## config.mk

```make
export PLATFORM = asap7
export DESIGN_NAME = ifetch_queue
export DESIGN_NICKNAME = d
export VERILOG_FILES = /design/src/rtl/ifetch_queue_pkg.sv /design/src/rtl/ifetch_fifo.sv /design/src/rtl/ifetch_queue.sv
export SDC_FILE = /design/constraint.sdc
export NUM_CORES = 1
export LEC_CHECK = 0
export ABC_CLOCK_PERIOD_IN_PS = 1545
export BUFFER_PORTS_ARGS = -buffer_cell BUFx2_ASAP7_75t_R
export CAP_MARGIN = 40
export CORE_UTILIZATION = 65
export CORNER = TC
export CTS_BUF_LIST = BUFx2_ASAP7_75t_R BUFx4_ASAP7_75t_R BUFx8_ASAP7_75t_R
export CTS_CLUSTER_SIZE = 20
export DETAILED_ROUTE_END_ITERATION = 8
export GPL_ROUTABILITY_DRIVEN = 0
export HOLD_SLACK_MARGIN = 12.0
export PLACE_DENSITY = 0.85
export SYNTH_ARGS = -nofsm -noshare
export SYNTH_HDL_FRONTEND = slang
export SYNTH_HIERARCHICAL = 1
export SYNTH_MINIMUM_KEEP_SIZE = 0
export SYNTH_SLANG_ARGS = --single-unit
```

## constraint.sdc

```tcl
# times in ps, capacitances in fF
create_clock -name clk_in -period 1545 [get_ports clk_in]
set_input_delay 309 -clock clk_in [delete_from_list [all_inputs] [get_ports clk_in]]
set_output_delay 309 -clock clk_in [all_outputs]
set_load 0.5 [all_outputs]
```

## src/rtl/ifetch_queue_pkg.sv

```systemverilog
// ifetch_queue_pkg -- shared definitions for the instruction fetch queue.
//   JAL_OPCODE     : opcode of the direct jump recognised by the predictor
//   FETCH/WAIT/DROP: fetch FSM state encodings (2 bits)
//   iq_entry_t     : one queue entry {pred, pc, inst}
//   jal_imm()      : sign-extended J-type immediate of an instruction word
package ifetch_queue_pkg;

   localparam logic [6:0] JAL_OPCODE = 7'b1101111;

   localparam logic [1:0] FETCH = 2'd0;
   localparam logic [1:0] WAIT  = 2'd1;
   localparam logic [1:0] DROP  = 2'd2;

   typedef struct packed {
      logic        pred;
      logic [31:0] pc;
      logic [31:0] inst;
   } iq_entry_t;

   localparam int IQ_ENTRY_W = $bits(iq_entry_t);

   // immJ = sext({w[31], w[19:12], w[20], w[30:21], 1'b0})
   function automatic logic [31:0] jal_imm(input logic [31:0] w);
      return {{11{w[31]}}, w[31], w[19:12], w[20], w[30:21], 1'b0};
   endfunction

endpackage

```

## src/rtl/ifetch_fifo.sv

```systemverilog
// ifetch_fifo -- circular buffer with first-word-fall-through head.
//   clk, rst        : clock, synchronous active-high reset (clears storage too)
//   en              : global ready; low freezes every register
//   clear           : drop all entries (wins over push/pop)
//   push, push_data : write push_data at tail; caller guarantees a free slot
//   pop             : advance head; ignored while empty
//   head_data       : entry at head, combinational off the storage
//   count           : number of valid entries (0..DEPTH)
module ifetch_fifo
   import ifetch_queue_pkg::*;
#(
   parameter int DEPTH = 16,
   parameter int WIDTH = IQ_ENTRY_W
) (
   input  logic                   clk,
   input  logic                   rst,
   input  logic                   en,
   input  logic                   clear,
   input  logic                   push,
   input  logic [WIDTH-1:0]       push_data,
   input  logic                   pop,
   output logic [WIDTH-1:0]       head_data,
   output logic [$clog2(DEPTH):0] count
);

   localparam int AW = $clog2(DEPTH);

   logic [WIDTH-1:0] mem [DEPTH];
   logic [AW-1:0]    head;
   logic [AW-1:0]    tail;
   logic             do_pop;

   assign do_pop    = pop && (count != '0);
   assign head_data = mem[head];

   always_ff @(posedge clk) begin
      if (rst) begin
         head  <= '0;
         tail  <= '0;
         count <= '0;
         for (int i = 0; i < DEPTH; i++) mem[i] <= '0;
      end else if (en) begin
         if (clear) begin
            head  <= '0;
            tail  <= '0;
            count <= '0;
         end else begin
            if (push) begin
               mem[tail] <= push_data;
               tail      <= tail + 1'b1;
            end
            if (do_pop) head <= head + 1'b1;
            // Push and pop together leave the occupancy unchanged.
            case ({push, do_pop})
               2'b10:   count <= count + 1'b1;
               2'b01:   count <= count - 1'b1;
               default: count <= count;
            endcase
         end
      end
   end

endmodule

```

## src/rtl/ifetch_queue.sv

```systemverilog
// ifetch_queue -- instruction fetch stage with a buffering instruction queue.
// Fetches one word at a time from the memory controller, buffers each word
// with its PC and presents the oldest one first-word-fall-through.
//   clk_in, rst_in, rdy_in    : clock, sync active-high reset, global freeze
//   mem_req_valid/_addr       : single outstanding word request
//   mem_resp_valid/_data      : one-cycle response for the outstanding request
//   inst_valid/_out/_pc       : queue head towards the dispatcher/decoder
//   inst_pred_taken           : head was predicted taken
//   inst_ready                : dispatcher consumes the head this cycle
//   flush_in, flush_pc        : redirect from the ROB (highest priority)
// Build option: define IFETCH_JAL_PREDICT_EN to follow JAL targets when
// fetching; otherwise fetch is strictly sequential and pred is always 0.
// Handshake: a word moves on the response side when mem_resp_valid is high
// while a request is outstanding, and on the dispatch side when inst_valid
// and inst_ready are both high in the same cycle.
module ifetch_queue
   import ifetch_queue_pkg::*;
#(
   parameter int          IQ_DEPTH = 16,
   parameter logic [31:0] RESET_PC = 32'h0
) (
   input  logic        clk_in,
   input  logic        rst_in,
   input  logic        rdy_in,
   output logic        mem_req_valid,
   output logic [31:0] mem_req_addr,
   input  logic        mem_resp_valid,
   input  logic [31:0] mem_resp_data,
   output logic        inst_valid,
   output logic [31:0] inst_out,
   output logic [31:0] inst_pc,
   output logic        inst_pred_taken,
   input  logic        inst_ready,
   input  logic        flush_in,
   input  logic [31:0] flush_pc
);

   localparam int             CW      = $clog2(IQ_DEPTH) + 1;
   localparam logic [CW-1:0]  DEPTH_C = CW'(IQ_DEPTH);

   logic [1:0]            state;
   logic [31:0]           pc;
   logic [31:0]           next_pc;
   logic                  pred;
   logic [CW-1:0]         count;
   logic                  push;
   logic                  pop;
   iq_entry_t             push_entry;
   logic [IQ_ENTRY_W-1:0] head_bits;
   iq_entry_t             head_entry;

   // A response landing in the flush cycle belongs to the old path.
   assign push = (state == WAIT) && mem_resp_valid && !flush_in;
   assign pop  = inst_valid && inst_ready && !flush_in;

   always_comb begin
      next_pc = pc + 32'd4;
      pred    = 1'b0;
`ifdef IFETCH_JAL_PREDICT_EN
      if (mem_resp_data[6:0] == JAL_OPCODE) begin
         next_pc = pc + jal_imm(mem_resp_data);
         pred    = 1'b1;
      end
`endif
   end

   assign push_entry = '{pred: pred, pc: pc, inst: mem_resp_data};

   ifetch_fifo #(
      .DEPTH (IQ_DEPTH),
      .WIDTH (IQ_ENTRY_W)
   ) u_fifo (
      .clk       (clk_in),
      .rst       (rst_in),
      .en        (rdy_in),
      .clear     (flush_in),
      .push      (push),
      .push_data (push_entry),
      .pop       (pop),
      .head_data (head_bits),
      .count     (count)
   );

   assign head_entry      = head_bits;
   assign inst_valid      = (count != '0);
   assign inst_out        = head_entry.inst;
   assign inst_pc         = head_entry.pc;
   assign inst_pred_taken = head_entry.pred;

   // A request is only launched while the queue has a free slot; that slot
   // stays reserved for the in-flight word regardless of pops meanwhile.
   always_ff @(posedge clk_in) begin
      if (rst_in) begin
         state         <= FETCH;
         pc            <= RESET_PC;
         mem_req_valid <= 1'b0;
         mem_req_addr  <= '0;
      end else if (rdy_in) begin
         if (flush_in) begin
            pc <= flush_pc;
            case (state)
               // An outstanding request cannot be cancelled: wait out its
               // response in DROP unless it is arriving right now.
               WAIT, DROP: begin
                  if (mem_resp_valid) begin
                     state         <= FETCH;
                     mem_req_valid <= 1'b0;
                  end else begin
                     state <= DROP;
                  end
               end
               default: state <= FETCH;
            endcase
         end else begin
            case (state)
               FETCH: begin
                  if (count < DEPTH_C) begin
                     state         <= WAIT;
                     mem_req_valid <= 1'b1;
                     mem_req_addr  <= pc;
                  end
               end
               WAIT: begin
                  if (mem_resp_valid) begin
                     pc            <= next_pc;
                     state         <= FETCH;
                     mem_req_valid <= 1'b0;
                  end
               end
               DROP: begin
                  if (mem_resp_valid) begin
                     state         <= FETCH;
                     mem_req_valid <= 1'b0;
                  end
               end
               default: begin
                  state         <= FETCH;
                  mem_req_valid <= 1'b0;
               end
            endcase
         end
      end
   end

endmodule

```

## asap7_excerpts/config.mk

```make
# From asap7/config.mk (excerpt)
# A value set with ?= is a default, which the design's own settings replace.
export DONT_USE_CELLS          = *x1p*_ASAP7* *xp*_ASAP7*
export DONT_USE_CELLS          += SDF* ICG*
export PLACE_DENSITY ?= 0.60
export MIN_ROUTING_LAYER       ?= M2
export MIN_CLK_ROUTING_LAYER   ?= M4
export MAX_ROUTING_LAYER       ?= M7
```

## asap7_excerpts/tech.lef

```lef
# From asap7/lef/asap7_tech_1x_201209.lef (excerpt)
LAYER M2
  TYPE ROUTING ;
  DIRECTION HORIZONTAL ;
  WIDTH 0.018 ;
  PITCH 0.045 0.036 ;
END M2
LAYER M3
  TYPE ROUTING ;
  DIRECTION VERTICAL ;
  PITCH 0.036 ;
  WIDTH 0.018 ;
END M3
LAYER M4
  TYPE ROUTING ;
  DIRECTION HORIZONTAL ;
  PITCH 0.048 ;
  WIDTH 0.024 ;
END M4
LAYER M5
  TYPE ROUTING ;
  DIRECTION VERTICAL ;
  PITCH 0.048 ;
  WIDTH 0.024 ;
END M5
LAYER M6
  TYPE ROUTING ;
  DIRECTION HORIZONTAL ;
  PITCH 0.064 ;
  WIDTH 0.032 ;
END M6
LAYER M7
  TYPE ROUTING ;
  DIRECTION VERTICAL ;
  PITCH 0.064 ;
  WIDTH 0.032 ;
  TYPE ROUTING ;
  DIRECTION VERTICAL ;
END M7
# From asap7/lef/asap7sc7p5t_28_R_1x_220121a.lef (excerpt)
SITE asap7sc7p5t
  CLASS CORE ;
  SIZE 0.054 BY 0.270 ;
END asap7sc7p5t
```

## asap7_excerpts/setRC.tcl

```tcl
# From asap7/setRC.tcl (excerpt)
# kohm/um and fF/um, for estimates until the routed wires are extracted.
set_layer_rc -layer M2 -resistance 4.62311E-02 -capacitance 1.84542E-01
set_layer_rc -layer M3 -resistance 3.63251E-02 -capacitance 1.53955E-01
set_layer_rc -layer M4 -resistance 2.03083E-02 -capacitance 1.89434E-01
set_layer_rc -layer M5 -resistance 1.93005E-02 -capacitance 1.71593E-01
set_layer_rc -layer M6 -resistance 1.18619E-02 -capacitance 1.76146E-01
set_layer_rc -layer M7 -resistance 1.25311E-02 -capacitance 1.47030E-01
set_wire_rc -signal -resistance 3.23151E-02 -capacitance 1.73323E-01
set_wire_rc -clock -resistance 5.13971E-02 -capacitance 1.44549E-01
```

## asap7_excerpts/cells.lib

```liberty
/* Parts of the Liberty data used for synthesis and timing (excerpt, values as in the source).
   Cells: for some kinds of gate, the type with the most instances after synthesis of the first run.
   Some cells of the worst setup path after synthesis of the first run are included. Some of that
   path's arcs have their delay table, in full. Of an arc's conditions, only those that set its
   delay on the path are kept. The other tables are samples, cut to their first index points. Units
   and nominal conditions, the same in each file, are given once. Everything else is left out. */
/* asap7/lib/NLDM/asap7sc7p5t_INVBUF_RVT_TT_nldm_220122.lib.gz */
library (asap7sc7p5t_INVBUF_RVT_TT_nldm_211120) {
  delay_model : table_lookup;
  capacitive_load_unit (1,ff);
  leakage_power_unit : "1pW";
  time_unit : "1ps";
  voltage_unit : "1V";
  input_threshold_pct_fall : 50;
  input_threshold_pct_rise : 50;
  nom_temperature : 25;
  nom_voltage : 0.7;
  output_threshold_pct_fall : 50;
  output_threshold_pct_rise : 50;
  slew_lower_threshold_pct_fall : 10;
  slew_lower_threshold_pct_rise : 10;
  slew_upper_threshold_pct_fall : 90;
  slew_upper_threshold_pct_rise : 90;
  operating_conditions (PVT_0P7V_25C) {
    process : 1;
    temperature : 25;
    voltage : 0.7;
  }
  lu_table_template (delay_template_7x7_x1) {
    variable_1 : input_net_transition;
    variable_2 : total_output_net_capacitance;
  }
  cell (BUFx2_ASAP7_75t_R) {
    area : 0.0729;
    leakage_power () {
      value : 136.426;
    }
    pin (Y) {
      direction : output;
      function : "A";
      max_capacitance : 92.16;
      timing () {
        related_pin : "A";
        timing_sense : positive_unate;
        timing_type : combinational;
        cell_rise (delay_template_7x7_x1) {
          index_1 ("5, 10, 20, 40, 80, 160, 320");
          index_2 ("1.44, 2.88, 5.76, 11.52, 23.04, 46.08, 92.16");
          values ( \
            "17.1391, 20.4947, 26.5415, 38.1179, 60.9729, 106.576, 197.685", \
            "18.9382, 22.2233, 28.3809, 39.8884, 62.7182, 108.327, 199.436", \
            "22.2077, 25.515, 31.5351, 43.0399, 65.9169, 111.526, 202.637", \
            "27.6291, 31.04, 37.1229, 48.6769, 71.4952, 117.088, 208.215", \
            "34.9755, 38.488, 44.615, 56.2311, 79.1033, 124.755, 215.846", \
            "44.65, 48.4698, 54.6971, 66.3408, 89.2373, 135.164, 226.117", \
            "56.8816, 61.3067, 67.9985, 79.7046, 102.412, 148.057, 239.265" \
          );
        }
      }
    }
    pin (A) {
      direction : input;
      capacitance : 0.534279;
    }
  }
  cell (INVx1_ASAP7_75t_R) {
    area : 0.04374;
    leakage_power () {
      value : 51.1588;
    }
    pin (Y) {
      direction : output;
      function : "!A";
      max_capacitance : 46.08;
    }
    pin (A) {
      direction : input;
      capacitance : 0.619928;
    }
  }
}
/* asap7/lib/NLDM/asap7sc7p5t_OA_RVT_TT_nldm_211120.lib.gz */
library (asap7sc7p5t_OA_RVT_TT_nldm_211120) {
  power_lut_template (power_template_7x7_x1) {
    variable_1 : input_transition_time;
    variable_2 : total_output_net_capacitance;
  }
  cell (OA21x2_ASAP7_75t_R) {
    area : 0.10206;
    leakage_power () {
      value : 177.822;
    }
    pin (Y) {
      direction : output;
      function : "(A1 * B) + (A2 * B)";
      max_capacitance : 92.16;
      internal_power () {
        related_pin : "B";
        when : "(!A1 * A2)";
        rise_power (power_template_7x7_x1) {
          index_1 ("5, 10, 20");
          index_2 ("1.44, 2.88");
          values ( \
            "0.171632, 0.179926", \
            "0.167973, 0.176017", \
            "0.163838, 0.167562" \
          );
        }
      }
    }
    pin (A1) {
      direction : input;
      capacitance : 0.554684;
    }
    pin (A2) {
      direction : input;
      capacitance : 0.584891;
    }
    pin (B) {
      direction : input;
      capacitance : 0.572654;
    }
  }
}
/* asap7/lib/NLDM/asap7sc7p5t_SEQ_RVT_TT_nldm_220123.lib */
library (asap7sc7p5t_SEQ_RVT_TT_nldm_220123) {
  power_lut_template (passive_power_template_7x1) {
    variable_1 : input_transition_time;
  }
  cell (DFFHQNx1_ASAP7_75t_R) {
    area : 0.2916;
    leakage_power () {
      value : 229.737;
    }
    pin (QN) {
      direction : output;
      function : "IQN";
      max_capacitance : 46.08;
    }
    pin (CLK) {
      direction : input;
      capacitance : 0.474736;
      internal_power () {
        when : "(!D * !QN)";
        fall_power (passive_power_template_7x1) {
          index_1 ("5, 10, 20");
          values ( \
            "0.573837, 0.570405, 0.564506" \
          );
        }
      }
    }
    pin (D) {
      direction : input;
      capacitance : 0.558822;
    }
    ff (IQN,IQNN) {
      clocked_on : "CLK";
      next_state : "!D";
    }
  }
}
/* asap7/lib/NLDM/asap7sc7p5t_SIMPLE_RVT_TT_nldm_211120.lib.gz */
library (asap7sc7p5t_SIMPLE_RVT_TT_nldm_211120) {
  lu_table_template (delay_template_7x7_x1) {
    variable_1 : input_net_transition;
    variable_2 : total_output_net_capacitance;
  }
  cell (FAx1_ASAP7_75t_R) {
    area : 0.20412;
    pin (CON) {
      direction : output;
      function : "(!A * !B) + (!A * !CI) + (!B * !CI)";
      max_capacitance : 46.08;
      timing () {
        related_pin : "CI";
        timing_sense : negative_unate;
        timing_type : combinational;
        when : "(!A * B)";
        cell_rise (delay_template_7x7_x1) {
          index_1 ("5, 10, 20, 40, 80, 160, 320");
          index_2 ("0.72, 1.44, 2.88, 5.76, 11.52, 23.04, 46.08");
          values ( \
            "18.5292, 24.3588, 35.7799, 58.4032, 103.493, 193.529, 373.62", \
            "20.0723, 25.8776, 37.3081, 60.1437, 105.255, 195.299, 375.353", \
            "23.0903, 28.9828, 40.3977, 63.193, 108.287, 198.24, 378.392", \
            "29.4827, 35.5839, 47.0042, 69.6555, 114.823, 204.723, 384.704", \
            "38.4409, 46.6601, 60.2238, 83.0802, 127.573, 217.715, 398.184", \
            "50.8361, 61.5532, 79.7082, 108.747, 155.583, 244.996, 424.536", \
            "67.4513, 81.5754, 105.874, 144.815, 205.82, 300.854, 479.231" \
          );
        }
      }
    }
    pin (SN) {
      direction : output;
      function : "(A * B * !CI) + (A * !B * CI) + (!A * B * CI) + (!A * !B * !CI)";
      max_capacitance : 46.08;
    }
    pin (A) {
      direction : input;
      capacitance : 1.82696;
    }
    pin (B) {
      direction : input;
      capacitance : 1.99671;
    }
    pin (CI) {
      direction : input;
      capacitance : 1.49446;
    }
  }
}
```

# [Yosys cells after proc, flatten, opt, wreduce, memory -nomap -nowiden]
# Memories as Yosys holds them, arrays and structs flattened. A register that Yosys moved wholly into a read port is not among the register bits.
# Cells that the tools add are included.
[word_totals] n_memories=1 regBits=80 ram_bits=1024
[classes] n_lt_le_gt_ge=1 n_reduce_logical=22 n_addsub=5 bitwise_logic=1 muxes=32 n_eq_ne=7
[memory_table] memory="u_fifo.mem" depth=16 width=64 rd=1 rd_ports_with_merged_regs=1 wr=16 line="ifetch_fifo.sv:28" rtl="logic [WIDTH-1:0] mem [DEPTH];"
[ops] op="two-way mux 32 bit" n=3
[ops] op="two-way mux 64 bit" n=1
[ops] op="OR reduction 64 bit" n=1
[ops] op="adder 32 x 3 -> 32 bit, second input constant" n=1
[ops] op="two-way mux 4 bit" n=7
[ops] op="two-way mux 1 bit" n=12
[ops] op="two-way mux 2 bit" n=5
[ops] op="case mux 5 bit (2 select lines)" n=1
[ops] op="AND reduction 3 bit" n=3
[ops] op="adder 4 x 1 -> 4 bit, second input constant" n=2
[ops] op="nonzero test 2 bit" n=4
[ops] op="AND reduction 2 bit" n=3
[ops] op="adder 5 x 1 -> 5 bit, second input constant" n=1
[ops] op="logical AND 1 bit" n=5
[ops] op="less-than comparator 5 bit, second input constant" n=1
[ops] op="two-way mux 5 bit" n=1
[ops] op="nonzero test 5 bit" n=1
[ops] op="subtractor 5 x 1 -> 5 bit, second input constant" n=1
[ops] op="equality test 2 x 1 -> 1 bit, second input constant" n=2
[ops] op="equality test 2 bit, second input constant" n=2
[ops] op="case mux 2 bit (2 select lines)" n=1
[ops] op="AND reduction 4 bit" n=1
[ops] op="!= test 3 x 1 -> 1 bit, second input constant" n=1
[ops] op="!= test 3 bit, second input constant" n=1
[ops] op="other kinds (7)" n=7

# [Longest topological paths before layout]
# Gate-level depths: netlist of the first run.
[logic_depth] ltp_word=10 mapped_depth=14

# [By module]
# The synthesis of the first run kept the hierarchy.
[by_module_without_submodules] module="ifetch_fifo" seq_area_each_um2=308.221 cells_per_inst=5950 n_inst=1 area_each_um2=765.683
[by_module_without_submodules] module="ifetch_queue" seq_area_each_um2=19.537 cells_per_inst=466 n_inst=1 area_each_um2=55.200

# [Worst setup path after synthesis of the first run]
# No wires, ideal clock.
[synth_path] kind="input to register" startpoint="input flush_in" endpoint="register u_fifo.count[4]" setup_time_ps=20.5 cell_stages=13 path_slack_ps=812.5 t_arrival_ps=712.0 path_cell_list="BUFx2 > INVx1 > BUFx2 > BUFx2 > AND3x1 > INVx1 > OR3x4 > FAx1 > INVx1 > AND5x1 > OR4x1 > OA211x2 > NAND2x1"
[synth_between] elab_chain_cells=6 word_cells_on_any_way=10
[synth_lines] item="start: declaration" line="ifetch_queue.sv:34" rtl="input logic flush_in,"
[synth_lines] item="zero test 1 bit *" line="ifetch_queue.sv:54" rtl="assign pop = inst_valid && inst_ready && !flush_in;"
[synth_lines] item="logical AND 1 bit *" line="ifetch_queue.sv:54"
[synth_lines] item="named net pop" line="ifetch_queue.sv:47" rtl="logic pop;"
[synth_lines] item="logical AND 1 bit *" line="ifetch_fifo.sv:33" rtl="assign do_pop = pop && (count != '0);"
[synth_lines] item="equality test 2 x 1 -> 1 bit or equality test 2 bit (tied branches)" line="ifetch_fifo.sv:54" rtl="case ({push, do_pop})"
[synth_lines] item="case mux 5 bit (2 select lines) or nonzero test 3 bit (tied branches)"
[synth_lines] item="two-way mux 5 bit or AND reduction 2 bit (tied branches)"
[synth_lines] item="end signal: assignment" line="ifetch_fifo.sv:55" rtl="2'b10: count <= count + 1'b1;"
[synth_lines] item="end signal: assignment" line="ifetch_fifo.sv:56" rtl="2'b01: count <= count - 1'b1;"
[synth_lines] item="end signal: assignment" line="ifetch_fifo.sv:57" rtl="default: count <= count;"
[synth_lines] item="end: declaration" line="ifetch_fifo.sv:23" rtl="output logic [$clog2(DEPTH):0] count"
# The timed path passes the listed nets; every way through them passes the cells marked *.
# A chain may end at the register's enable or synchronous reset.

# [The excerpt's cells in the synthesized netlist of the first run]
[synth_cell_usage] cell_type="DFFHQNx1" n=1124 total_area_um2=327.758
[synth_cell_usage] cell_type="OA21x2" n=1063 total_area_um2=108.490
[synth_cell_usage] cell_type="INVx1" n=620 total_area_um2=27.119
[synth_cell_usage] cell_type="BUFx2" n=599 total_area_um2=43.667
[synth_cell_usage] cell_type="FAx1" n=2 total_area_um2=0.408
[synth_cell_usage] cell_type="types not in the excerpt (37)" n=3008 total_area_um2=313.441
[synth_cell_usage] cell_type="all cells" n=6416 total_area_um2=820.883

# [Worst setup path after synthesis of the first run, arc by arc]
# No wires, ideal clock.
[synth_launch] kind="input to register" input_arrival_ps=309.0
[synth_arcs] cell_type="BUFx2" pins="A to Y" edges="fall to fall" in_slew_ps=0.0 fanout=10 load_cap_fF=6.54 arc_delay_ps=26.4 out_arrival_ps=335.4
[synth_arcs] cell_type="INVx1" pins="A to Y" edges="fall to rise" in_slew_ps=26.2 fanout=4 load_cap_fF=2.56 arc_delay_ps=21.9 out_arrival_ps=357.3
[synth_arcs] cell_type="BUFx2" pins="A to Y" edges="rise to rise" in_slew_ps=28.1 fanout=10 load_cap_fF=5.48 arc_delay_ps=33.2 out_arrival_ps=390.5
[synth_arcs] cell_type="BUFx2" pins="A to Y" edges="rise to rise" in_slew_ps=28.0 fanout=10 load_cap_fF=8.91 arc_delay_ps=40.1 out_arrival_ps=430.6
[synth_arcs] cell_type="AND3x1" pins="A to Y" edges="rise to rise" in_slew_ps=42.7 fanout=2 load_cap_fF=1.13 arc_delay_ps=33.6 out_arrival_ps=464.1
[synth_arcs] cell_type="INVx1" pins="A to Y" edges="rise to fall" in_slew_ps=17.1 fanout=4 load_cap_fF=2.65 arc_delay_ps=16.6 out_arrival_ps=480.7
[synth_arcs] cell_type="OR3x4" pins="A to Y" edges="fall to fall" in_slew_ps=21.1 fanout=2 load_cap_fF=6.10 arc_delay_ps=55.9 out_arrival_ps=536.6
[synth_arcs] cell_type="FAx1" pins="CI to CON" edges="fall to rise" in_slew_ps=26.4 fanout=3 load_cap_fF=3.17 arc_delay_ps=44.8 out_arrival_ps=581.4
[synth_arcs] cell_type="INVx1" pins="A to Y" edges="rise to fall" in_slew_ps=78.2 fanout=1 load_cap_fF=0.45 arc_delay_ps=14.9 out_arrival_ps=596.2
[synth_arcs] cell_type="AND5x1" pins="C to Y" edges="fall to fall" in_slew_ps=18.1 fanout=3 load_cap_fF=2.06 arc_delay_ps=30.2 out_arrival_ps=626.4
[synth_arcs] cell_type="OR4x1" pins="C to Y" edges="fall to fall" in_slew_ps=18.1 fanout=1 load_cap_fF=0.39 arc_delay_ps=36.8 out_arrival_ps=663.2
[synth_arcs] cell_type="OA211x2" pins="B to Y" edges="fall to fall" in_slew_ps=11.7 fanout=1 load_cap_fF=0.95 arc_delay_ps=36.0 out_arrival_ps=699.2
[synth_arcs] cell_type="NAND2x1" pins="A to Y" edges="fall to rise" in_slew_ps=13.9 fanout=1 load_cap_fF=0.56 arc_delay_ps=12.8 out_arrival_ps=712.0
[synth_path_end] t_arrival_ps=712.0 t_required_ps=1524.5 path_slack_ps=812.5

==> summary.txt, run 1 <==
Floorplanning
  • Starting density of the core: 0.654
  • # rows: 131
  • Die area: 0.00141 mm2
  • Die Ht: 37.5 um
  • Chip width: 37.5 um
  • IO Pins: 169
  • Floorplan Core Area: 0.00125 mm2

Setup path
  • Data arrival, critical path: 684 ps
  • Setup CP Type: reg -> out
  • Flop-to-flop setup slack: 835 ps
  • Critical path startpoint category: flip-flop
  • Critical R2R Launch: state[0]
  • Reg2reg path depth: 7
  • Crit end category: output port
  • CP required: 1236 ps
  • Crit-path max FO: 177
  • RR Endpoint: u_fifo/mem[4][10]

Placed design
  • Post-place instance area: 803 um2
  • Dpl hpwl: 10,000 um
  • Port Buffers: 168

Clocking
  • Clk sinks: 1,124
  • CTS tree: done
  • Post-CTS Resized: 0
  • Hold buffers post-CTS: 0
  • Clock transition at the registers of the reported paths: 15 ps
  • Post-CTS Setup Bufs: 0
  • CTS H-tree depth: 4
  • Root Driver: BUFx8
  • CTS Buffer Depth: 3
  • CTS Buf Count: 134
  • Clock latency on the worst-skew pair: 108 ps

Worst hold path
  • WHS Path Cells: 2
  • Hold Crit Class: reg -> reg
  • Critical hold path startpoint: u_fifo/mem[3][35]
  • Worst Hold Path EP: u_fifo/mem[3][35]

STA
  • Slew Viols, Final: 263
  • RSZ-0062 raised after global routing: no
  • Achievable Freq: 1010 MHz
  • Final period util: 0.642
  • Hold WS: 66.9 ps
  • Final Hold Viols: 0
  • Minimum clock period: 993 ps
  • Worst slew margin: -0.355
  • # setup viols final: 0
  • Setup_tns: 0 ps
  • Setup Skew: 8.81 ps
  • Slew @ Worst Pin: 434 ps

Final layout
  • Multi-input gate area: 410 um2
  • # nets final: 6,183
  • Fillers: 6,108
  • Fraction of layout cells with a size suffix above 1: 0.340
  • Highest-count cells in the layout ignoring fill and taps: DFFHQNx1, OA21x2, OAI21x1
  • Commonest non-fill, non-tap cell in the layout: DFFHQNx1
  • Seq. cell area: 328 um2
  • N_diodes: 0
  • Syn-to-layout area delta: 2.61%
  • Design area: 842 um2

Route
  • Residual DRC: 0
  • M3 wire len: 9170 um
  • M2 WL: 6250 um
  • Iter 0 DRT Violations: 1,511
  • DR vias: 58,900
  • Antenna Nets Post-Route: 0
  • M4 WL: 2700 um
  • Total Routed Length: 18,500 um
  • Via density: 9.01
  • Routed WL per cell: 2.83 um
  • DRT Pass-1 Iters: 5

Logic synthesis
  • Async SR Flop Fraction: 0
  • Synth Cell Area: 821 um2
  • Cells after Synth: 6,416
  • Yosys reg bits: 1,124
  • Post-synthesis sequential area ratio: 0.399
  • Predominant post-synthesis flop cell: DFFHQNx1
  • Synth cell types: 42
  • Mapped Avg Cell Area: 0.128 um2
  • Synth Warn #: 33

Global routing
  • Vias in the first global route: 52,800
  • First-pass GRT wire length: 28,200 um
  • Overall routing resource usage: 0.155
  • Pin count of the biggest net entering global routing: 206
  • Global route overflow: 0

Power and ir drop
  • Pleak: 0.939 uW
  • VDD IR max: 815 uV
  • PD cells: 1970 mW/mm2

Status
  • Failing checks: slew limit
  • Status: finished with violations

Flow run
  • Max-cap viol count: 0
-- worst max-delay path, stage by stage (launching register included) --
cell and delay [ps]:
DFFHQNx3 81, BUFx10 50, BUFx10 74, OA211x2 101
OR3x1 31, OA211x2 36, AO21x1 25, BUFx2 20
-- layer usage --
metal | GRT usage | part of all wire | up-vias
M7 | 0 | 0.00022 | -
M4 | 0.0354 | 0.15 | 391
M6 | 0 | 0.00016 | 4
M1 | - | - | 21800
M5 | 0.0254 | 0.019 | 6
M3 | 0.328 | 0.50 | 4738
M2 | 0.363 | 0.34 | 32000
-- logic make-up after synthesis --
family / count (synthesis) / share of synthesized area
xor+xnor: 1 / 0.000195
fa+ha+maj: 3 / 0.000657
other cells: 1 / 0.0000533
compound gates: 3010 / 0.395
simple gates: 942 / 0.103
flops: 1124 / 0.399
buf+inv: 1335 / 0.102
-- through the flow --
| stage | total power [uW] | std cells | util | setup WS, ps |
|---|---|---|---|---|
| CTS | 1660 | 6531 | 0.668 | 634 |
| global route | 1690 | 6542 | 0.671 | 586 |
| detailed placement | 964 | 6292 | 0.640 | 529 |
| floorplan | 951 | 6422 | - | 812 |
| global placement | 962 | 6273 | 0.634 | 536 |
| finish | 1660 | 6542 | 0.671 | 552 |
-- synthesized netlist by cell type, types with 2 or more instances --
master       n  share of area
BUFx4f       2        0.00028
NOR3x1       6         0.0012
OA21x2    1063           0.13
OR3x1      164          0.017
OR5x1       10         0.0014
AO21x1     423          0.045
AND3x1      15         0.0016
AO22x1       2        0.00032
NOR2x1     218          0.023
INVx1      620          0.033
OA211x2    498          0.071
DFFHQNx1  1124           0.40
OR2x2       11         0.0012
AND5x1       6        0.00085
AO32x1     272          0.039
OAI21x1    718           0.10
AOI211x1     3        0.00064
NAND2x1    464          0.049
OR4x1       24         0.0030
AND5x2       4         0.0014
FAx1         2        0.00050
BUFx3       90         0.0096
AO221x1      6         0.0011
AOI221x1     3        0.00075
AOI21x1     18         0.0026
BUFx12f      9         0.0029
BUFx2      599          0.053
AND2x2       8        0.00085
NAND3x1      2        0.00039
AND4x1       8        0.00099
BUFx6f      13         0.0023
-- final cells by class --
class                      count  area share
clock buffer                 221      0.0401
tap                          328      0.0114
inverter                     621      0.0327
timing repair buffer         267      0.0383
tie                            7    0.000364
multi-input combinational   3956       0.486
sequential                  1124       0.389
clock inverter                18     0.00151
-- power breakdown --
group | leakage [uW] | total, uW | internal, uW | switching, uW
Clock | 0.0459 | 723 | 411 | 312
Sequential | 0.247 | 874 | 870 | 3.78
Combinational | 0.646 | 64.6 | 18.1 | 45.8
-- worst max path at each step --
stage	from	endpoint	slack, ps	cells after the start
3_5_place_dp	flush_in	u_fifo/mem[4][15]	529	9
6_report	flip-flop	inst_out[0]	552	7
3_3_place_gp	flush_in	u_fifo/mem[4][9]	536	9
5_1_grt	flush_in	u_fifo/mem[4][12]	586	9
2_1_floorplan	flush_in	u_fifo/count[4]	812	13
4_1_cts	flip-flop	inst_out[30]	634	8
-- sequential cells by signal, indices dropped and copies added, names as in the netlist, named ones only --
signal,cells
mem_req_valid,1
u_fifo/count,5
u_fifo/tail,4
state,2
u_fifo/mem,1040
mem_req_addr,32
u_fifo/head,4
pc,32
Note: power is estimated with default switching activity, not from simulation.
==> run 2, diff against run 1 <==
Settings changed: ABC_AREA from default to 1, ABC_CLOCK_PERIOD_IN_PS 1545 to 950, CORE_UTILIZATION 65 to 64, PLACE_DENSITY 0.85 to 0.84.
Clock period 1545 ps to 950 ps, I/O delays scaled along.
==> summary.txt, run 2 <==
Power and ir drop
  • VDD IR max: 1550 uV (was 815 uV)
  • PD cells: 3600 mW/mm2 (was 1970 mW/mm2)
  • Pleak: 0.710 uW (was 0.939 uW)

Final layout
  • Reg with most FFs: u_fifo/mem (unchanged)
  • N_diodes: 0 (unchanged)
  • # nets final: 5,029 (was 6,183)
  • Commonest non-fill, non-tap cell in the layout: AO21x1 (was DFFHQNx1)
  • Highest-count cells in the layout ignoring fill and taps: AO21x1, DFFHQNx1, OAI22x1 (was DFFHQNx1, OA21x2, OAI21x1)
  • Fillers: 5,332 (was 6,108)
  • Finished Layout Cells: 5,365 (was 6,542)
  • Fraction of layout cells with a size suffix above 1: 0.183 (was 0.340)
  • Biggest regs: u_fifo/mem (1040), mem_req_addr (32), pc (32) (unchanged)
  • Design area: 750 um2 (was 842 um2)
  • Syn-to-layout area delta: 2.16% (was 2.61%)
  • Number of flip-flops in the largest register: 1,040 (unchanged)

Floorplanning
  • Starting density of the core: 0.644 (was 0.654)
  • Die area: 0.00129 mm2 (was 0.00141 mm2)
  • # rows: 125 (was 131)
  • Die Ht: 35.9 um (was 37.5 um)
  • Chip width: 35.9 um (was 37.5 um)
  • Floorplan Core Area: 0.00114 mm2 (was 0.00125 mm2)
  • IO Pins: 169 (unchanged)

STA
  • Setup_tns: 0 ps (unchanged)
  • Final worst slack: 33.9 ps (was 552 ps)
  • Worst slew margin: -0.405 (was -0.355)
  • Final Hold Viols: 0 (unchanged)
  • Slew Viols, Final: 110 (was 263)
  • # setup viols final: 0 (unchanged)
  • Slew @ Worst Pin: 450 ps (was 434 ps)
  • Hold WS: 50.8 ps (was 66.9 ps)
  • RSZ-0062 raised after global routing: no (unchanged)
  • Achievable Freq: 1090 MHz
  • Final period util: 0.964
  • Minimum clock period: 916 ps
  • Setup Skew: 9.17 ps (was 8.81 ps)

Clocking
  • Root Driver: BUFx8 (unchanged)
  • Clock transition at the registers of the reported paths: 16 ps (was 15 ps)
  • Hold buffers post-CTS: 0 (unchanged)
  • Post-CTS Resized: 0 (unchanged)
  • CTS Buf Count: 132 (was 134)
  • CTS H-tree depth: 4 (unchanged)
  • CTS Buffer Depth: 3 (unchanged)
  • Post-CTS Setup Bufs: 0 (unchanged)
  • Clk sinks: 1,124 (unchanged)
  • CTS tree: done (unchanged)
  • Clock latency on the worst-skew pair: 106 ps (was 108 ps)

Setup path
  • Worst setup path end: inst_out[28] (was inst_out[0])
  • Data arrival, critical path: 726 ps (was 684 ps)
  • Largest delay share family, worst path: buffers and inverters (was compound AO/OA/AOI/OAI gates)
  • Crit-path cells: INVx8, BUFx6f, AO21x1, AO21x1, AO21x1, AO21x1, OAI21x1, BUFx2 (was BUFx10, BUFx10, OA211x2, OR3x1, OA211x2, AO21x1, BUFx2)
  • CP required: 760 ps (was 1236 ps)
  • Critical path startpoint category: flip-flop (unchanged)
  • Levels on crit path: 8 (was 7)
  • Critical R2R Launch: state[0] (unchanged)
  • Crit end category: output port (unchanged)
  • Reg2reg path depth: 10 (was 7)
  • RR Endpoint: u_fifo/mem[12][37] (was u_fifo/mem[4][10])
  • Setup CP Type: reg -> out (unchanged)
  • Flop-to-flop setup slack: 354 ps (was 835 ps)
  • Slowest stage cell, crit path: DFFHQNx3 (was OA211x2)
  • Critical Path Max Stage Delay: 119 ps (was 101 ps)
  • Crit-path max FO: 143 (was 177)
  • Most used cell, CP: AO21x1
  • CP bufs+invs: 3 (unchanged)

Route
  • Iter 0 DRT Violations: 1,279 (was 1,511)
  • DR vias: 50,700 (was 58,900)
  • Routed WL per cell: 3.40 um (was 2.83 um)
  • DRT Pass-1 Iters: 4 (was 5)
  • Antenna Nets Post-Route: 0 (unchanged)
  • Residual DRC: 0 (unchanged)
  • Via density: 9.44 (was 9.01)
  • Total Routed Length: 18,200 um (was 18,500 um)

Global routing
  • Overall routing resource usage: 0.167 (was 0.155)
  • Global route overflow: 0 (unchanged)
  • Pin count of the biggest net entering global routing: 144 (was 206)
  • First-pass GRT wire length: 26,700 um (was 28,200 um)
  • Vias in the first global route: 44,900 (was 52,800)

Logic synthesis
  • Async SR Flop Fraction: 0 (unchanged)
  • Synth Cell Area: 734 um2 (was 821 um2)
  • Count leader, synth: AO21x1 (was DFFHQNx1)
  • Post-synth top area cell: DFFHQNx1 (unchanged)
  • Synth cell types: 41 (was 42)
  • Most instantiated cells after synthesis: AO21x1, DFFHQNx1, OAI22x1 (was DFFHQNx1, OA21x2, OAI21x1)
  • Largest cells by area after synthesis: DFFHQNx1, OAI22x1, AO21x1 (was DFFHQNx1, OA21x2, OAI21x1)
  • Yosys reg bits: 1,124 (unchanged)
  • Predominant post-synthesis flop cell: DFFHQNx1 (unchanged)
  • Mapped Avg Cell Area: 0.144 um2 (was 0.128 um2)
  • Cells after Synth: 5,109 (was 6,416)
  • Synth Warn #: 33 (unchanged)
  • Top-area cell type share of the netlist area: 0.446 (was 0.399)
  • Post-synthesis sequential area ratio: 0.446 (was 0.399)

Placed design
  • Dpl ws: 232 ps (was 529 ps)
  • Post-place instance area: 714 um2 (was 803 um2)
  • Cell count after placement: 5,131 (was 6,292)
  • Dpl hpwl: 9520 um (was 10,000 um)
  • Port Buffers: 168 (unchanged)

Status
  • Failing checks: slew limit (unchanged)
  • Status: finished with violations (unchanged)

Worst hold path
  • Hold Crit Class: reg -> reg (unchanged)
  • Critical hold path startpoint: u_fifo/mem[13][10] (was u_fifo/mem[3][35])

Flow run
  • Max-cap viol count: 0 (unchanged)
[run 2: cell type report]
cell class,instances,area [um2],share of cell area
sequential,1124,328,0.437
tie,5,0.219,0.000292
multi-input combinational,3011,334,0.445
clock buffer,202,32.0,0.0426
timing repair buffer,242,25.2,0.0336
tap,313,9.13,0.0122
inverter,441,19.8,0.0264
clock inverter,27,2.33,0.00311
[run 2: per-stage QoR]
stage,util,total power [uW]
5_1_grt,0.658,2740
3_3_place_gp,0.623,1580
4_1_cts,0.656,2690
2_1_floorplan,-,1570
3_5_place_dp,0.626,1580
6_report,0.658,2700
[run 2: cell families after synthesis]
kind of cell / synth area share
flip-flops: 0.446
AO/OA/AOI/OAI: 0.397
AND/OR/NAND/NOR: 0.0556
other: 0.0000596
XOR/XNOR: 0.00131
buffers and inverters: 0.0993
adder cells (fa/ha/maj): 0.000556
[run 2: metal layers]
layer  global-route usage  vias to the layer above  routed length [um]
M2                  0.402                    27500                5880
M1                      -                    17900                   -
M7                      0                        -                   0
M5                 0.0236                        9                 328
M6                      0                        2                   7
M3                  0.332                     4814                8690
M4                 0.0579                      415                3320
[run 2: how the worst min path moves through the flow]
stage	depth (start not counted)	end
after floorplan	1	u_fifo/mem[1][44]
after global placement	1	u_fifo/mem[1][44]
after detailed placement	1	u_fifo/mem[5][50]
after CTS	1	u_fifo/mem[8][11]
after global routing	1	u_fifo/mem[13][50]
final	1	u_fifo/mem[13][10]
[run 2: report_power, final]
group / switching, uW / internal [uW] / leakage, uW
clock network: 511 / 643 / 0.0449
registers: 3.89 / 1410 / 0.246
logic: 97.1 / 28.1 / 0.418
==> run 3, diff against run 2 <==
Settings changed: ABC_CLOCK_PERIOD_IN_PS 950 to 850.
Clock period 950 ps to 850 ps, I/O delays scaled along.
==> summary.txt, run 3 (synthesized netlist as in run 2, its figures left out) <==
Status
  • Status: finished with violations (unchanged)
  • Failing checks: slew limit (unchanged)

STA
  • # setup viols final: 0 (unchanged)
  • Minimum clock period: 736 ps
  • Slew Viols, Final: 5 (was 110)
  • Final Hold Viols: 0 (unchanged)
  • Setup_tns: 0 ps (unchanged)
  • Slew @ Worst Pin: 320 ps (was 450 ps)
  • Setup Skew: 7.74 ps (was 9.17 ps)
  • Worst slew margin: -0.00101 (was -0.405)
  • RSZ-0062 raised after global routing: no (unchanged)
  • Achievable Freq: 1360 MHz
  • Final period util: 0.866

Setup path
  • Largest delay share family, worst path: buffers and inverters (unchanged)
  • CP required: 680 ps (was 760 ps)
  • Most used cell, CP: AO21x1 (unchanged)
  • Crit-path max FO: 59 (was 143)
  • Setup CP Type: reg -> out (unchanged)
  • Data arrival, critical path: 566 ps (was 726 ps)
  • Critical path startpoint category: flip-flop (unchanged)
  • Slowest stage cell, crit path: DFFHQNx3 (unchanged)
  • Critical Path Max Stage Delay: 128 ps (was 119 ps)
  • Crit end category: output port (unchanged)
  • Critical R2R Launch: state[0] (unchanged)
  • Crit-path cells: INVx4, BUFx6f, AO21x1, AO21x1, OAI21x1, BUFx2 (was INVx8, BUFx6f, AO21x1, AO21x1, AO21x1, AO21x1, OAI21x1, BUFx2)
  • CP bufs+invs: 3 (unchanged)

Power and ir drop
  • Internal Pwr Total: 2310 uW (was 2080 uW)
  • Logic pwr share: 0.046 (was 0.047)
  • Register share of total power: 0.530 (was 0.525)
  • Switch share: 0.226 (was 0.227)
  • Clock power frac: 0.424 (was 0.428)
  • PD cells: 4000 mW/mm2 (was 3600 mW/mm2)
  • VDD IR max: 1570 uV (was 1550 uV)
  • Sw power: 676 uW (was 612 uW)
  • Pleak: 0.702 uW (was 0.710 uW)

Route
  • Via density: 9.52 (was 9.44)
  • Total Routed Length: 18,400 um (was 18,200 um)
  • Antenna Nets Post-Route: 0 (unchanged)
  • DR vias: 51,100 (was 50,700)
  • Iter 0 DRT Violations: 1,344 (was 1,279)
  • Residual DRC: 0 (unchanged)
  • DRT Pass-1 Iters: 4 (unchanged)
  • Routed WL per cell: 3.42 um (was 3.40 um)

Final layout
  • Biggest regs: u_fifo/mem (1040), mem_req_addr (32), pc (32) (unchanged)
  • Number of flip-flops in the largest register: 1,040 (unchanged)
  • Design area: 747 um2 (was 750 um2)
  • Highest-count cells in the layout ignoring fill and taps: AO21x1, DFFHQNx1, OAI22x1 (unchanged)
  • # nets final: 5,036 (was 5,029)
  • Reg with most FFs: u_fifo/mem (unchanged)
  • Finished Layout Cells: 5,373 (was 5,365)
  • N_diodes: 0 (unchanged)
  • Fraction of layout cells with a size suffix above 1: 0.184 (was 0.183)
  • Commonest non-fill, non-tap cell in the layout: AO21x1 (unchanged)
  • Syn-to-layout area delta: 1.76% (was 2.16%)

Clocking
  • Clk sinks: 1,124 (unchanged)
  • Post-CTS Setup Bufs: 0 (unchanged)
  • CTS tree: done (unchanged)
  • Hold buffers post-CTS: 0 (unchanged)
  • CTS Buffer Depth: 3 (unchanged)
  • CTS H-tree depth: 4 (unchanged)
  • Clock latency on the worst-skew pair: 105 ps (was 106 ps)
  • Post-CTS Resized: 0 (unchanged)
  • Clock transition at the registers of the reported paths: 16 ps (about the same)
  • CTS Buf Count: 130 (was 132)
  • Root Driver: BUFx8 (unchanged)

Floorplanning
  • Die Ht: 35.9 um (unchanged)
  • IO Pins: 169 (unchanged)
  • Chip width: 35.9 um (unchanged)
  • Starting density of the core: 0.644 (unchanged)
  • # rows: 125 (unchanged)
  • Floorplan Core Area: 0.00114 mm2 (unchanged)
  • Die area: 0.00129 mm2 (unchanged)

Placed design
  • Dpl hpwl: 10,100 um (was 9520 um)
  • Cell count after placement: 5,144 (was 5,131)
  • Port Buffers: 168 (unchanged)
  • Post-place instance area: 713 um2 (was 714 um2)

Global routing
  • First-pass GRT wire length: 26,700 um (about the same)
  • Vias in the first global route: 44,900 (about the same)
  • Pin count of the biggest net entering global routing: 165 (was 144)
  • Global route overflow: 0 (unchanged)
  • Overall routing resource usage: 0.167 (about the same)

Flow run
  • Max-cap viol count: 0 (unchanged)

Worst hold path
  • Hold Crit Class: reg -> reg (unchanged)
  • Critical hold path startpoint: u_fifo/mem[9][26] (was u_fifo/mem[13][10])
run 3: cell count changes in the layout (fill, tap and decap cells not counted), sizes merged:
cell,before,now
INV,467,464
BUF,444,455
run 3: layer usage:
metal / wire length (um) / vias to the layer above / track usage
M1: - / 17900 / -
M4: 3250 / 429 / 0.0534
M3: 8830 / 4926 / 0.337
M6: 18 / 4 / 0
M5: 362 / 16 / 0.0240
M2: 5890 / 27800 / 0.400
M7: 2 / - / 0
run 3: final cells by class:
class                           count  area [um2]
Clock buffer                      204        31.5
Clock inverter                     24        1.98
Fill cell                        5329         394
Inverter                          441        19.8
Multi-Input combinational cell   3011         334
Sequential cell                  1124         328
Tap cell                          313        9.13
Tie cell                            5       0.219
Timing Repair Buffer              251        23.1
run 3: path summary, 6_finish.rpt:
path                            end  slack [ps]  cells past startpoint
hold / removal    u_fifo/mem[9][26]          51                      1
setup reg to reg  u_fifo/mem[1][12]         274                      9
setup / recovery        inst_pc[12]         114                      6
hold reg to reg   u_fifo/mem[9][26]          51                      1
run 3: worst register-to-register path: cells and delay by family, from the launching register on:
family	cells	stage delay [ps]
buffers and inverters	2	96
AND/OR/NAND/NOR	6	364
AO/OA/AOI/OAI	1	40
flip-flops	1	64
run 3: power by group through the flow:
stage | Combinational, uW | Clock [uW] | Sequential, uW
3_5_place_dp | 136 | 0 | 1630
3_3_place_gp | 136 | 0 | 1630
5_1_grt | 142 | 1310 | 1580
2_1_floorplan | 125 | 0 | 1630
4_1_cts | 136 | 1260 | 1580
6_report | 139 | 1270 | 1580
run 3: stage by stage:
step                      hold slack (ps)  worst slack (ps)  power [uW]  utilization
after global routing                 51.7              98.4        3030        0.655
after floorplan                      48.7               282        1760            -
after CTS                            51.2               134        2980        0.655
after global placement               50.6               171        1770        0.624
after detailed placement             50.6               167        1770        0.625
final                                50.8               114        2990        0.655
